## config.mk

```make
export PLATFORM = asap7
export DESIGN_NAME = disp_scan_tx_flat
export DESIGN_NICKNAME = d
export VERILOG_FILES = /design/src/rtl/disp_scan_tx_if.sv /design/src/rtl/disp_scan_tx.sv /design/src/flat_wrapper.sv
export SDC_FILE = /design/constraint.sdc
export NUM_CORES = 1
export LEC_CHECK = 0
export BUFFER_PORTS_ARGS = -buffer_cell BUFx2_ASAP7_75t_R
export CAP_MARGIN = 25
export CORE_MARGIN = 1.5
export CORE_UTILIZATION = 40
export CORNER = TC
export DETAILED_ROUTE_END_ITERATION = 12
export GPL_TIMING_DRIVEN = 0
export RECOVER_POWER = 100
export REMOVE_ABC_BUFFERS = 1
export SYNTH_ARGS = -nofsm -noshare
export SYNTH_HDL_FRONTEND = slang
export SYNTH_SLANG_ARGS = --single-unit
```

## constraint.sdc

```tcl
# times in ps, capacitances in fF
create_clock -name clk_i -period 370 [get_ports clk_i]
set_input_delay 55.5 -clock clk_i [delete_from_list [all_inputs] [get_ports clk_i]]
set_output_delay 55.5 -clock clk_i [all_outputs]
set_load 5 [all_outputs]
```

## src/rtl/disp_scan_tx_if.sv

```systemverilog
`default_nettype none
// ============================================================================
// Module   : disp_scan_tx_if
// Brief    : Digit write port from the core into the display scan generator.
// Revision : 1.0 - initial release
// ============================================================================
interface disp_scan_tx_if;
    logic       wr_en_i;
    logic [1:0] wr_addr_i;
    logic       wr_raw_i;
    logic [7:0] wr_data_i;

    modport master (
        output wr_en_i,
        output wr_addr_i,
        output wr_raw_i,
        output wr_data_i
    );

    modport slave (
        input  wr_en_i,
        input  wr_addr_i,
        input  wr_raw_i,
        input  wr_data_i
    );
endinterface
`default_nettype wire

```

## src/rtl/disp_scan_tx.sv

```systemverilog
`default_nettype none
// ============================================================================
// Module   : disp_scan_tx
// Brief    : Four-digit seven-segment scan generator with double-buffered,
//            hex-encoding digit registers and inter-digit blanking.
// Revision : 1.0 - initial release
// ============================================================================
module disp_scan_tx #(
    parameter int BLANK_CYC = 16,
    parameter int SHOW_CYC  = 50000,
    parameter int CNT_W     = 16
) (
    input  wire logic        clk_i,
    input  wire logic        rst_i,
    input  wire logic        en_i,
    disp_scan_tx_if.slave    wr,
    output logic [7:0]       seg_o,
    output logic [7:0]       sel_o,
    output logic             frame_o
);

    typedef enum logic [1:0] {
        ST_IDLE  = 2'd0,
        ST_BLANK = 2'd1,
        ST_SHOW  = 2'd2
    } state_t;

    localparam logic [CNT_W-1:0] BLANK_LAST = CNT_W'(BLANK_CYC - 1);
    localparam logic [CNT_W-1:0] SHOW_LAST  = CNT_W'(SHOW_CYC - 1);
    localparam logic [7:0]       SEL_NONE   = 8'hFF;

    state_t           state_q, state_d;
    logic [1:0]       idx_q, idx_d;
    logic [CNT_W-1:0] cnt_q, cnt_d;
    logic [7:0]       shadow_q [4];
    logic [7:0]       shadow_d [4];
    logic [7:0]       active_q [4];
    logic [7:0]       active_d [4];
    logic [7:0]       seg_q, seg_d;
    logic [7:0]       sel_q, sel_d;
    logic             frame_q, frame_d;
    logic             commit;

    function automatic logic [7:0] hex_seg(input logic [3:0] v);
        logic [7:0] s;
        case (v)
            4'h0: s = 8'h3F;  4'h1: s = 8'h06;  4'h2: s = 8'h5B;  4'h3: s = 8'h4F;
            4'h4: s = 8'h66;  4'h5: s = 8'h6D;  4'h6: s = 8'h7D;  4'h7: s = 8'h07;
            4'h8: s = 8'h7F;  4'h9: s = 8'h6F;  4'hA: s = 8'h77;  4'hB: s = 8'h7C;
            4'hC: s = 8'h39;  4'hD: s = 8'h5E;  4'hE: s = 8'h79;  default: s = 8'h71;
        endcase
        return s;
    endfunction

    // Select codes follow the demultiplexer: digit 0 drives bit 3 low, digit 3 bit 0.
    function automatic logic [7:0] sel_code(input logic [1:0] i);
        logic [7:0] c;
        case (i)
            2'd0:    c = 8'b1111_0111;
            2'd1:    c = 8'b1111_1011;
            2'd2:    c = 8'b1111_1101;
            default: c = 8'b1111_1110;
        endcase
        return c;
    endfunction

    always_comb begin
        state_d  = state_q;
        idx_d    = idx_q;
        cnt_d    = cnt_q;
        shadow_d = shadow_q;
        active_d = active_q;
        frame_d  = 1'b0;
        commit   = 1'b0;
        seg_d    = 8'h00;
        sel_d    = SEL_NONE;

        if (wr.wr_en_i) begin
            shadow_d[wr.wr_addr_i] = wr.wr_raw_i ? wr.wr_data_i
                                   : (hex_seg(wr.wr_data_i[3:0]) | {wr.wr_data_i[7], 7'b0});
        end

        if (!en_i) begin
            state_d = ST_IDLE;
            idx_d   = 2'd0;
            cnt_d   = '0;
        end else begin
            case (state_q)
                ST_IDLE: begin
                    state_d = ST_BLANK;
                    idx_d   = 2'd0;
                    cnt_d   = '0;
                    commit  = 1'b1;
                end
                ST_BLANK: begin
                    if (cnt_q == BLANK_LAST) begin
                        state_d = ST_SHOW;
                        cnt_d   = '0;
                    end else begin
                        cnt_d = cnt_q + CNT_W'(1);
                    end
                end
                ST_SHOW: begin
                    if (cnt_q == SHOW_LAST) begin
                        state_d = ST_BLANK;
                        cnt_d   = '0;
                        if (idx_q == 2'd3) begin
                            idx_d   = 2'd0;
                            frame_d = 1'b1;
                            commit  = 1'b1;
                        end else begin
                            idx_d = idx_q + 2'd1;
                        end
                    end else begin
                        cnt_d = cnt_q + CNT_W'(1);
                    end
                end
                default: begin
                    state_d = ST_IDLE;
                    idx_d   = 2'd0;
                    cnt_d   = '0;
                end
            endcase
        end

        // Commit reads the pre-write shadow so a colliding write lands one frame later.
        if (commit) begin
            active_d = shadow_q;
        end

        if (state_d == ST_SHOW) begin
            sel_d = sel_code(idx_d);
            seg_d = active_d[idx_d];
        end
    end

    always_ff @(posedge clk_i) begin
        if (rst_i) begin
            state_q  <= ST_IDLE;
            idx_q    <= 2'd0;
            cnt_q    <= '0;
            shadow_q <= '{default: 8'h00};
            active_q <= '{default: 8'h00};
            seg_q    <= 8'h00;
            sel_q    <= SEL_NONE;
            frame_q  <= 1'b0;
        end else begin
            state_q  <= state_d;
            idx_q    <= idx_d;
            cnt_q    <= cnt_d;
            shadow_q <= shadow_d;
            active_q <= active_d;
            seg_q    <= seg_d;
            sel_q    <= sel_d;
            frame_q  <= frame_d;
        end
    end

    assign seg_o   = seg_q;
    assign sel_o   = sel_q;
    assign frame_o = frame_q;

endmodule
`default_nettype wire

```

## src/flat_wrapper.sv

```systemverilog
// flat-port wrapper written by rule: the top's interface ports become plain ports
module disp_scan_tx_flat 
#(
    parameter int BLANK_CYC = 16,
    parameter int SHOW_CYC  = 50000,
    parameter int CNT_W     = 16
)
  (clk_i, rst_i, en_i, seg_o, sel_o, frame_o, wr_wr_en_i, wr_wr_addr_i, wr_wr_raw_i, wr_wr_data_i);
  disp_scan_tx_if wr_i ();
  input  wire logic clk_i;
  input  wire logic rst_i;
  input  wire logic en_i;
  output logic [7:0] seg_o;
  output logic [7:0] sel_o;
  output logic frame_o;
  input wire logic [$bits(wr_i.wr_en_i)-1:0] wr_wr_en_i;
  input wire logic [$bits(wr_i.wr_addr_i)-1:0] wr_wr_addr_i;
  input wire logic [$bits(wr_i.wr_raw_i)-1:0] wr_wr_raw_i;
  input wire logic [$bits(wr_i.wr_data_i)-1:0] wr_wr_data_i;
  assign wr_i.wr_en_i = wr_wr_en_i;
  assign wr_i.wr_addr_i = wr_wr_addr_i;
  assign wr_i.wr_raw_i = wr_wr_raw_i;
  assign wr_i.wr_data_i = wr_wr_data_i;
  disp_scan_tx #(.BLANK_CYC(BLANK_CYC), .SHOW_CYC(SHOW_CYC), .CNT_W(CNT_W)) u_core (.clk_i(clk_i), .rst_i(rst_i), .en_i(en_i), .wr(wr_i), .seg_o(seg_o), .sel_o(sel_o), .frame_o(frame_o));
endmodule
```

* Word-level counts from Yosys, hierarchy flattened
Memories as Yosys holds them, arrays and structs flattened. Index checks and enable logic that the tools add are counted.
Word-level totals: flip-flop bits (word level) 101, bits in latches 0, memory bits (writable) 0, bits in read-only memories 112, output and inout bits 17, word-level logic and storage cells 65, memories 1
Cells by class: add/subtract/negate cells 2, multiply operators 0, divide/modulo/power cells 0, $lt $le $gt $ge 3, eq/ne operators 8, shift operators 0, mux-type cells 25, bitwise operators 6, reduce and logical (&&, ||, !) cells 6
Memory list:
- (no name shown) | words 16, bits a word 7, read ports 1, clocked after memory_dff 0, wr ports 0, RTL line disp_scan_tx.sv:46 | case (v)
Operators with widths (number):
- $mux W8 | 5
- $bwmux W32 | 1
- $mux W16 | 2
- $mux W32 | 1
- $pmux W16 S2 | 1
- $add A16 B1 Y16 const B | 1
- $bmux W8 S2 | 1
- $demux W8 S2 | 1
- $eq A16 B16 Y1 const B | 1
- $eq A16 B4 Y1 const B | 1
- $mux W2 | 6
- $pmux W4 S3 | 1
- $eq A2 B2 Y1 const B | 4
- $or A8 B8 Y8 | 1
- $ge A3 B3 Y1 const B | 2
- $not A2 Y3 | 2
- $pmux W2 S3 | 1
- $eq A2 B1 Y1 const B | 2
- $logic_not A2 Y1 | 2
- $pmux W2 S2 | 1
- $reduce_or A2 Y1 | 2
- $lt A3 B1 Y1 const B | 1
- $mux W1 | 3
- $not A1 Y1 | 3
- other kinds (4) | 4

* Logic depth before layout (Yosys ltp)
Gate-level depths: netlist of run 1.
depth in word-level cells 9, mapped depth 10

* Worst setup path before layout of run 1
OpenSTA, ideal clock, no wires.
kind register to register, from register u_core.cnt_q[1], to register u_core.cnt_q[15], arrival 361.8 ps, required time 352.6 ps, slack -9.1 ps, cell stages (with the launch flop) 8, buffers on the path 0, period minus slack after synthesis 379.1 ps, path through DFFHQNx1 OR5x1 OR4x1 OR3x1 OR4x1 OR3x1 XOR2x2 AND2x2
Between the ends: word-level cells in the longest chain between the ends 3, elaborated cells on any way between the ends 6
Ends and longest elaborated chain:
- start: declaration | RTL line disp_scan_tx.sv:34 | logic [CNT_W-1:0] cnt_q, cnt_d;
- start signal: assignment | RTL line disp_scan_tx.sv:150 | cnt_q <= cnt_d;
- $add A16 B1 Y16, or another cell as far along | RTL line disp_scan_tx.sv:100, disp_scan_tx.sv:115
- $mux W16, on equally long branches | RTL line disp_scan_tx.sv:104, disp_scan_tx.sv:96
- $pmux W16 S2 * | RTL line disp_scan_tx.sv:88 | case (state_q)
Every way passes the cells marked *; elsewhere a longest branch is shown, timed or not. A chain may end at the register's enable or synchronous reset.

* Final worst setup path of run 1
from register u_core.cnt_q[2], to register u_core.cnt_q[15]
Same word-level chain as after synthesis.

==> flow_summary.json, run 1 <==
{
  "grt_pass1_wl_um": 1830,
  "clk_path_buf_depth": 2,
  "max_freq_mhz": 2750,
  "fp.dieW_um": 15.9,
  "async_flop_share_pct": 0,
  "grt.overflow.total": 0,
  "synth_ff_type": "DFFHQNx1",
  "seqPwrFrac_pct": 55.5,
  "cts_made_buffers": 9,
  "maxCapViolCount": 0,
  "hpwl_um": 779,
  "p_clk_share_pct": 31.6,
  "swShare_pct": 25.4,
  "wl_per_cell_um": 1.80,
  "cp.arrival_ps": 418,
  "fin_nets": 540,
  "ir_worst_vdd_v": 0.00314,
  "yosysSeqAreaShare_pct": 42.7,
  "tns_ps": 0,
  "grt_max_degree": 44,
  "reg2regPathDepth": 7,
  "finalWorstSetupSlack_ps": 6.81,
  "drt_iter0_drc": 77,
  "dieHeight_um": 15.9,
  "holdPathStages": 3,
  "placedInstanceArea_um2": 68.8,
  "placementRows": 47,
  "yosys-top-cells-count": "97 x DFFHQNx1, 58 x AND2x2, 51 x INVx1",
  "multiInputGateArea_um2": 32.9,
  "worstMarginPinSlew_ps": 153,
  "power.density_nw_per_um2": 8250,
  "clkTransAtPathRegs_ps": 28,
  "status": "finished, final reports clean",
  "drc": 0,
  "fin_crit_ps": 363,
  "crit_path_end_kind": "flop",
  "vias_per_cell": 6.67,
  "finalSetupViolCount": 0,
  "crit_fanout": 5,
  "post-route-period-util_pct": 98.2,
  "drtPass1Iterations": 3,
  "critPathLaunchType": "flop",
  "start_util_pct": 40.6,
  "slew_headroom_pct": 52.1,
  "critical_path_class": "flop to flop",
  "grt_pass1_vias": 3864,
  "track_usage_pct": 5.66,
  "ys_warn_count": 1,
  "p_comb_share_pct": 12.9,
  "vias": 4161,
  "core-area_um2": 163,
  "numClockSinks": 97,
  "ios": 32,
  "intPower_uw": 443,
  "power_switching_uw": 151,
  "cts_root_buf": "BUFx4",
  "regArea_um2": 28.3,
  "clk_latency_ps": 66,
  "cts_max_level": 3,
  "synth_seq_cells": 97,
  "final_area_um2": 72.0,
  "cts_tree": "built",
  "crit_required_ps": 425,
  "fp.dieArea_um2": 252,
  "yosys.area.top_type_share_pct": 42.7,
  "yosysMostFrequentCell": "DFFHQNx1",
  "hold_path_class": "primary input to flop",
  "timing.hold.ws_ps": 17.0,
  "yosysTopAreaCell": "DFFHQNx1",
  "synthTopCellsByArea": "DFFHQNx1 43%, AND2x2 7.7%, NAND2x1 6.2%",
  "postSynthCellCount": 505,
  "p_leak_nw": 61.8,
  "dp_slack_ps": -117,
  "num_antenna_cells": 0,
  "postCtsHoldBufs": 0,
  "drv_slew": 0,
  "fill_cells": 828,
  "synth_area_um2": 66.3,
  "drive_above_1_share_pct": 32.3,
  "clock_skew_ps": 4.39,
  "ys_types": 31,
  "gp_congestion": 0.536,
  "hold_viol": 0,
  "io_buffers": 27,
  "syn_area_per_cell_um2": 0.131,
  "wirelength_um": 1130,
  "syn_to_final_growth_pct": 8.67,
  "ant_nets": 0
}
worst paths after layout:
| check | startpoint | to | slack, ps |
|---|---|---|---|
| setup reg to reg | u_core.cnt_q[2]$_SDFF_PP0_ | u_core.cnt_q[15]$_SDFF_PP0_ | 7 |
| hold reg to reg | u_core.shadow_q[3]$_SDFFE_PP0P_ | u_core.shadow_q[3]$_SDFFE_PP0P_ | 57 |
| setup / recovery | u_core.cnt_q[2]$_SDFF_PP0_ | u_core.cnt_q[15]$_SDFF_PP0_ | 7 |
| hold / removal | wr_wr_data_i[7] | u_core.shadow_q[23]$_SDFFE_PP0P_ | 17 |
power by group through the flow:
stage	combinational (mW)	sequential, mW	clock [mW]
final	0.0769	0.330	0.188
after global routing	0.0814	0.330	0.200
after CTS	0.0775	0.330	0.192
after detailed placement	0.0768	0.343	0
after global placement	0.0752	0.343	0
after floorplan	0.0606	0.342	0
registers in the layout, summed over array words and instances (netlist names):
signal and count:
u_core.active_q 32, u_core.cnt_q 16, u_core.frame_o 1, u_core.idx_q 2
u_core.seg_o 8, u_core.sel_o 4, u_core.shadow_q 32, u_core.state_q 2
per-layer routing:
| layer | vias up | track usage [%] | part of all wire, % | wire length [um] |
|---|---|---|---|---|
| M4 | 26 | 2.35 | 6.2 | 70 |
| M7 | - | 0 | 0 | 0 |
| M3 | 114 | 11.3 | 50 | 564 |
| M6 | 0 | 0 | 0 | 0 |
| M5 | 0 | 1.42 | 1.9 | 21 |
| M1 | 1752 | - | - | - |
| M2 | 2269 | 12.5 | 42 | 469 |
critical path, cell delays in order (launching register included):
cell and delay, ps:
DFFHQNx1 70, OR5x1 54, OR4x1 46, OR3x1 36, OR4x1 51, OR3x1 39, XOR2x2 36, AND2x2 19
layout make-up:
cell class                 instances  area share (%)
tap                               94            3.80
timing repair buffer              44            5.24
clock buffer                      14            2.33
sequential                        97            39.3
inverter                          51            3.12
multi-input combinational        318            45.7
clock inverter                     2           0.263
tie                                4           0.243
cell families (layout without fill, tap and decap cells):
family / count (synthesis) / in the layout / share of synthesized area [%]
other cells: 1 / 4 / 0.0660
simple gates: 190 / 190 / 26.0
fa+ha+maj: 1 / 1 / 0.198
buf+inv: 89 / 111 / 7.65
xor+xnor: 3 / 3 / 0.726
flops: 97 / 97 / 42.7
compound gates: 124 / 124 / 22.7
timing repair:
action / 4_1_cts / 5_1_grt
setup buffers: 9 / 5
gates resized for setup: 6 / 0
pin swaps: 4 / 2
setup endpoints to repair: 16 / 1
stage by stage:
stage	util (%)	std cells	power, mW
detailed placement	42.2	594	0.420
CTS	43.9	619	0.599
global placement	41.9	591	0.418
floorplan	-	470	0.403
global route	44.2	624	0.612
finish	44.2	624	0.594
placed cells by master (no fill, tap or decap), types with 14 or more instances in the layout:
| master | synthesis | layout |
|---|---|---|
| NOR2x1 | 14 | 14 |
| AO21x1 | 31 | 31 |
| DFFHQNx1 | 97 | 95 |
| AND2x2 | 58 | 58 |
| BUFx2 | 35 | 29 |
| OA21x2 | 14 | 14 |
| NAND2x1 | 47 | 47 |
| AND3x1 | 30 | 30 |
| AOI211x1 | 23 | 23 |
| INVx1 | 51 | 50 |
| OA211x2 | 24 | 24 |
Power figures use the tool's default switching activity.
==> run 2, diff against run 1 <==
PLACE_DENSITY = 0.72   (was not set)
==> flow_summary.json, run 2 (synthesis results as in run 1) <==
{
  "cts_made_buffers": 9,
  "crit_required_ps": 425,
  "fin_nets": 541,
  "vias_per_cell": 6.80,
  "placementRows": 47,
  "drv_slew": 0,
  "syn_to_final_growth_pct": 9.55,
  "dieHeight_um": 15.9,
  "grt_setup_unrepaired": "no",
  "drt_iter0_drc": 83,
  "fp.dieW_um": 15.9,
  "vias": 4250,
  "grt.overflow.total": 0,
  "postCtsHoldBufs": 0,
  "grt_pass1_vias": 3925,
  "slowest_delay_ps": 69,
  "cts_tree": "built",
  "io_buffers": 27,
  "ant_nets": 0,
  "num_antenna_cells": 0,
  "clk_path_buf_depth": 2,
  "cp.arrival_ps": 417,
  "power.density_nw_per_um2": 8410,
  "post-route-period-util_pct": 97.6,
  "worstPathCellList": "OR5x1, OR4x1, OR3x1, OR4x1, OR3x1, XOR2x2, AND2x2",
  "maxCapViolCount": 0,
  "status": "finished, final reports clean",
  "fp.dieArea_um2": 252,
  "hpwl_um": 762,
  "p_leak_nw": 61.9,
  "wirelength_um": 1110,
  "ios": 32,
  "max_freq_mhz": 2770,
  "start_util_pct": 40.6,
  "grt_max_degree": 44,
  "finalSetupViolCount": 0,
  "layout.cells.most_common_list": "96 x DFFHQNx1, 58 x AND2x2, 50 x INVx1",
  "hold_path_class": "primary input to flop",
  "numClockSinks": 97,
  "core-area_um2": 163,
  "slew_headroom_pct": 51.6,
  "drc": 0,
  "ir_worst_vdd_v": 0.00275,
  "instances_no_fill": 625,
  "crit_fanout": 4,
  "timing.hold.ws_ps": 16.0,
  "critical_path_class": "flop to flop",
  "drtPass1Iterations": 3,
  "final_common_cell": "DFFHQNx1",
  "drive_above_1_share_pct": 32.0,
  "grt_pass1_wl_um": 1780,
  "clkTransAtPathRegs_ps": 30,
  "hold_viol": 0,
  "fin_crit_ps": 361,
  "gp_congestion": 0.546,
  "wl_per_cell_um": 1.77,
  "crit_path_top_delay_cell": "DFFHQNx2",
  "clk_latency_ps": 68,
  "worstMarginPinSlew_ps": 155,
  "cts_max_level": 3,
  "cts_root_buf": "BUFx4",
  "track_usage_pct": 5.42,
  "clock_skew_ps": 5.50,
  "crit_path_end_kind": "flop",
  "critPathLaunchType": "flop",
  "dp_cells": 594,
  "top_regs": "u_core.active_q x32, u_core.shadow_q x32, u_core.cnt_q x16"
}
==> run 2: per-stage QoR <==
| step | total power [mW] | setup slack (ps) | instance area, um2 | setup TNS [ps] | util [%] |
|---|---|---|---|---|---|
| after floorplan | 0.403 | -55.8 | 63.6 | -1117 | - |
| after global placement | 0.417 | -110 | 68.3 | -4052 | 41.9 |
| after detailed placement | 0.419 | -111 | 68.8 | -2117 | 42.2 |
| after CTS | 0.614 | 10.1 | 72.7 | 0 | 44.6 |
| after global routing | 0.627 | 0.782 | 72.6 | 0 | 44.5 |
| final | 0.611 | 8.78 | 72.6 | 0 | 44.5 |
==> run 2: metal layers <==
layer / wire length, um / part of all wire (%) / global-route usage, % / vias up
M1: - / - / - / 1754
M4: 79 / 7.1 / 1.96 / 29
M3: 552 / 50 / 11.2 / 157
M7: 0 / 0 / 0 / -
M6: 0 / 0 / 0 / 0
M5: 26 / 2.4 / 1.68 / 0
M2: 447 / 40 / 11.5 / 2310
==> run 2: final timing paths <==
kind,startpoint,endpoint,slack (ps),depth (start not counted)
worst min-delay path,wr_wr_data_i[7],u_core.shadow_q[23]$_SDFFE_PP0P_,16,3
worst min register to register,u_core.shadow_q[3]$_SDFFE_PP0P_,u_core.shadow_q[3]$_SDFFE_PP0P_,57,1
worst max-delay path,u_core.cnt_q[0]$_SDFF_PP0_,u_core.cnt_q[15]$_SDFF_PP0_,9,7
worst max register to register,u_core.cnt_q[0]$_SDFF_PP0_,u_core.cnt_q[15]$_SDFF_PP0_,9,7
==> run 2: where the power goes <==
part           switching [mW]  internal [mW]  total (mW)
combinational          0.0412         0.0356      0.0769
clock                   0.114         0.0904       0.204
sequential            0.00617          0.323       0.330
==> run 2: cell type report <==
type / count / area [um2]
inverter: 51 / 2.25
fill: 794 / 90.5
tap: 94 / 2.74
sequential: 97 / 28.3
multi-input combinational: 318 / 32.9
clock buffer: 11 / 1.56
tie: 4 / 0.175
clock inverter: 5 / 0.904
timing repair buffer: 45 / 3.79
==> run 2: critical path, delay by kind of cell, from the launching register on <==
| kind | cells | cell delay (ps) |
|---|---|---|
| flops | 1 | 69 |
| xor+xnor | 1 | 36 |
| simple gates | 6 | 245 |
==> run 2: timing repair <==
| action | 4_1_cts | 5_1_grt |
|---|---|---|
| setup endpoints to repair | 20 | 0 |
| resized for setup | 5 | 0 |
| hold endpoints to repair | 0 | 0 |
| setup buffers | 15 | 0 |
==> run 3, diff against run 2 <==
CORE_UTILIZATION = 38   (was 40)
PLACE_DENSITY = 0.69   (was 0.72)
==> flow_summary.json, run 3 (synthesis results as in run 1) <==
{
  "gp_congestion": 0.526,
  "finalSetupViolCount": 0,
  "clk_path_buf_depth": 2,
  "max_freq_mhz": 2770,
  "post-route-period-util_pct": 97.5,
  "fin_nets": 551,
  "wl_per_cell_um": 1.80,
  "top_regs": "u_core.active_q x32, u_core.shadow_q x32, u_core.cnt_q x16",
  "track_usage_pct": 5.34,
  "power.density_nw_per_um2": 8320,
  "final_area_um2": 73.4,
  "crit_path_top_delay_cell": "DFFHQNx2",
  "num_antenna_cells": 0,
  "crit_path_end_kind": "flop",
  "cts_root_buf": "BUFx4",
  "crit_required_ps": 424,
  "cts_made_buffers": 9,
  "cp_num_cells": 8,
  "clk_latency_ps": 67,
  "dr_wl_m4_um": 91,
  "grt_pass1_wl_um": 1870,
  "syn_to_final_growth_pct": 10.7,
  "maxCapViolCount": 0,
  "hold_viol": 0,
  "utilization_pct": 43.0,
  "cts_tree": "built",
  "cp.arrival_ps": 415,
  "drt_iter0_drc": 88,
  "fin_crit_ps": 361,
  "grt_setup_unrepaired": "no",
  "vias": 4327,
  "vias_per_cell": 6.79,
  "drive_above_1_share_pct": 33.5,
  "fp.dieArea_um2": 263,
  "hpwl_um": 777,
  "drtPass1Iterations": 4,
  "p_leak_nw": 63.9,
  "critPathBufInv": 1,
  "clkTransAtPathRegs_ps": 31,
  "placementRows": 48,
  "cpLargestDelayFamily": "simple AND/OR/NAND/NOR gates",
  "holdPathStages": 3,
  "clock_skew_ps": 5.23,
  "drc": 0,
  "slew_headroom_pct": 52.9,
  "hold_path_class": "primary input to flop",
  "cts_max_level": 3,
  "dieHeight_um": 16.2,
  "ir_worst_vdd_v": 0.00254,
  "grt.overflow.total": 0,
  "grt_pass1_vias": 4135,
  "grt_max_degree": 44,
  "reg2regPathDepth": 8,
  "start_util_pct": 38.8,
  "crit_fanout": 6,
  "ios": 32,
  "wl_m3_um": 573,
  "status": "finished, final reports clean",
  "fp.dieW_um": 16.2,
  "critPathLaunchType": "flop",
  "worstMarginPinSlew_ps": 151,
  "slowest_delay_ps": 64,
  "postCtsHoldBufs": 0,
  "layout.cells.most_common_list": "96 x DFFHQNx1, 58 x AND2x2, 50 x INVx1",
  "wirelength_um": 1150,
  "core-area_um2": 171,
  "placedInstanceArea_um2": 68.9,
  "worstPathCellList": "BUFx3, OR5x1, OR4x1, OR3x1, OR4x1, OR3x1, XOR2x2, AND2x2",
  "final_common_cell": "DFFHQNx1",
  "numClockSinks": 97,
  "critical_path_class": "flop to flop",
  "drv_slew": 0,
  "ant_nets": 0,
  "timing.hold.ws_ps": 16.0,
  "drt-m2-wl_um": 458,
  "io_buffers": 27
}
-- run 3: cell types whose count changed in the layout (fill, tap and decap cells not counted), sizes merged --
| cell | delta |
|---|---|
| BUF | +12 |
| CKINVDC | -1 |
| INV | -1 |
-- run 3: stage by stage --
| step | total power [mW] | instances | setup slack, ps | TNS (ps) |
|---|---|---|---|---|
| 2_1_floorplan | 0.403 | 470 | -55.8 | -1117 |
| 3_3_place_gp | 0.417 | 593 | -114 | -4116 |
| 3_5_place_dp | 0.420 | 596 | -113 | -2380 |
| 4_1_cts | 0.612 | 630 | 0.660 | 0 |
| 5_1_grt | 0.626 | 637 | 3.61 | 0 |
| 6_report | 0.611 | 637 | 9.22 | 0 |
-- run 3: per-layer routing --
layer / global-route usage, % / part of all wire, % / up-vias
M5: 1.14 / 2.0 / 0
M3: 11.1 / 50 / 196
M4: 2.28 / 7.9 / 28
M1: - / - / 1774
M2: 11.3 / 40 / 2329
M6: 0 / 0 / 0
M7: 0 / 0 / -
-- run 3: final cells by class --
type / instances / area (um2)
Clock inverter: 3 / 0.554
Fill cell: 852 / 97.4
Tie cell: 4 / 0.175
Clock buffer: 13 / 1.71
Timing Repair Buffer: 55 / 4.68
Tap cell: 96 / 2.80
Sequential cell: 97 / 28.3
Multi-Input combinational cell: 318 / 32.9
Inverter: 51 / 2.25
-- run 3: worst paths after layout --
kind                                                 startpoint                               end  slack, ps
worst min-delay path                            wr_wr_data_i[7]  u_core.shadow_q[23]$_SDFFE_PP0P_         16
worst max-delay path                 u_core.cnt_q[0]$_SDFF_PP0_       u_core.cnt_q[15]$_SDFF_PP0_          9
worst max register to register       u_core.cnt_q[0]$_SDFF_PP0_       u_core.cnt_q[15]$_SDFF_PP0_          9
worst min register to register  u_core.shadow_q[3]$_SDFFE_PP0P_   u_core.shadow_q[3]$_SDFFE_PP0P_         58
-- run 3: worst register-to-register path, delay by kind of cell, from the launching register on --
kind	cells	stage delay, ps
and+or+nand+nor	6	221
buffers and inverters	1	29
xor gates and xnor gates	1	36
DFF	1	64
-- run 3: timing repair --
action / in CTS / in global routing
gates resized for setup: 5 / 0
setup buffers: 18 / 7
endpoints found under the setup margin: 24 / 5
pin swaps: 6 / 6
-- run 3: power by group --
part | switching, mW | internal (mW)
Combinational | 0.0416 | 0.0362
Clock | 0.110 | 0.0934
Sequential | 0.00609 | 0.323
Total | 0.158 | 0.453
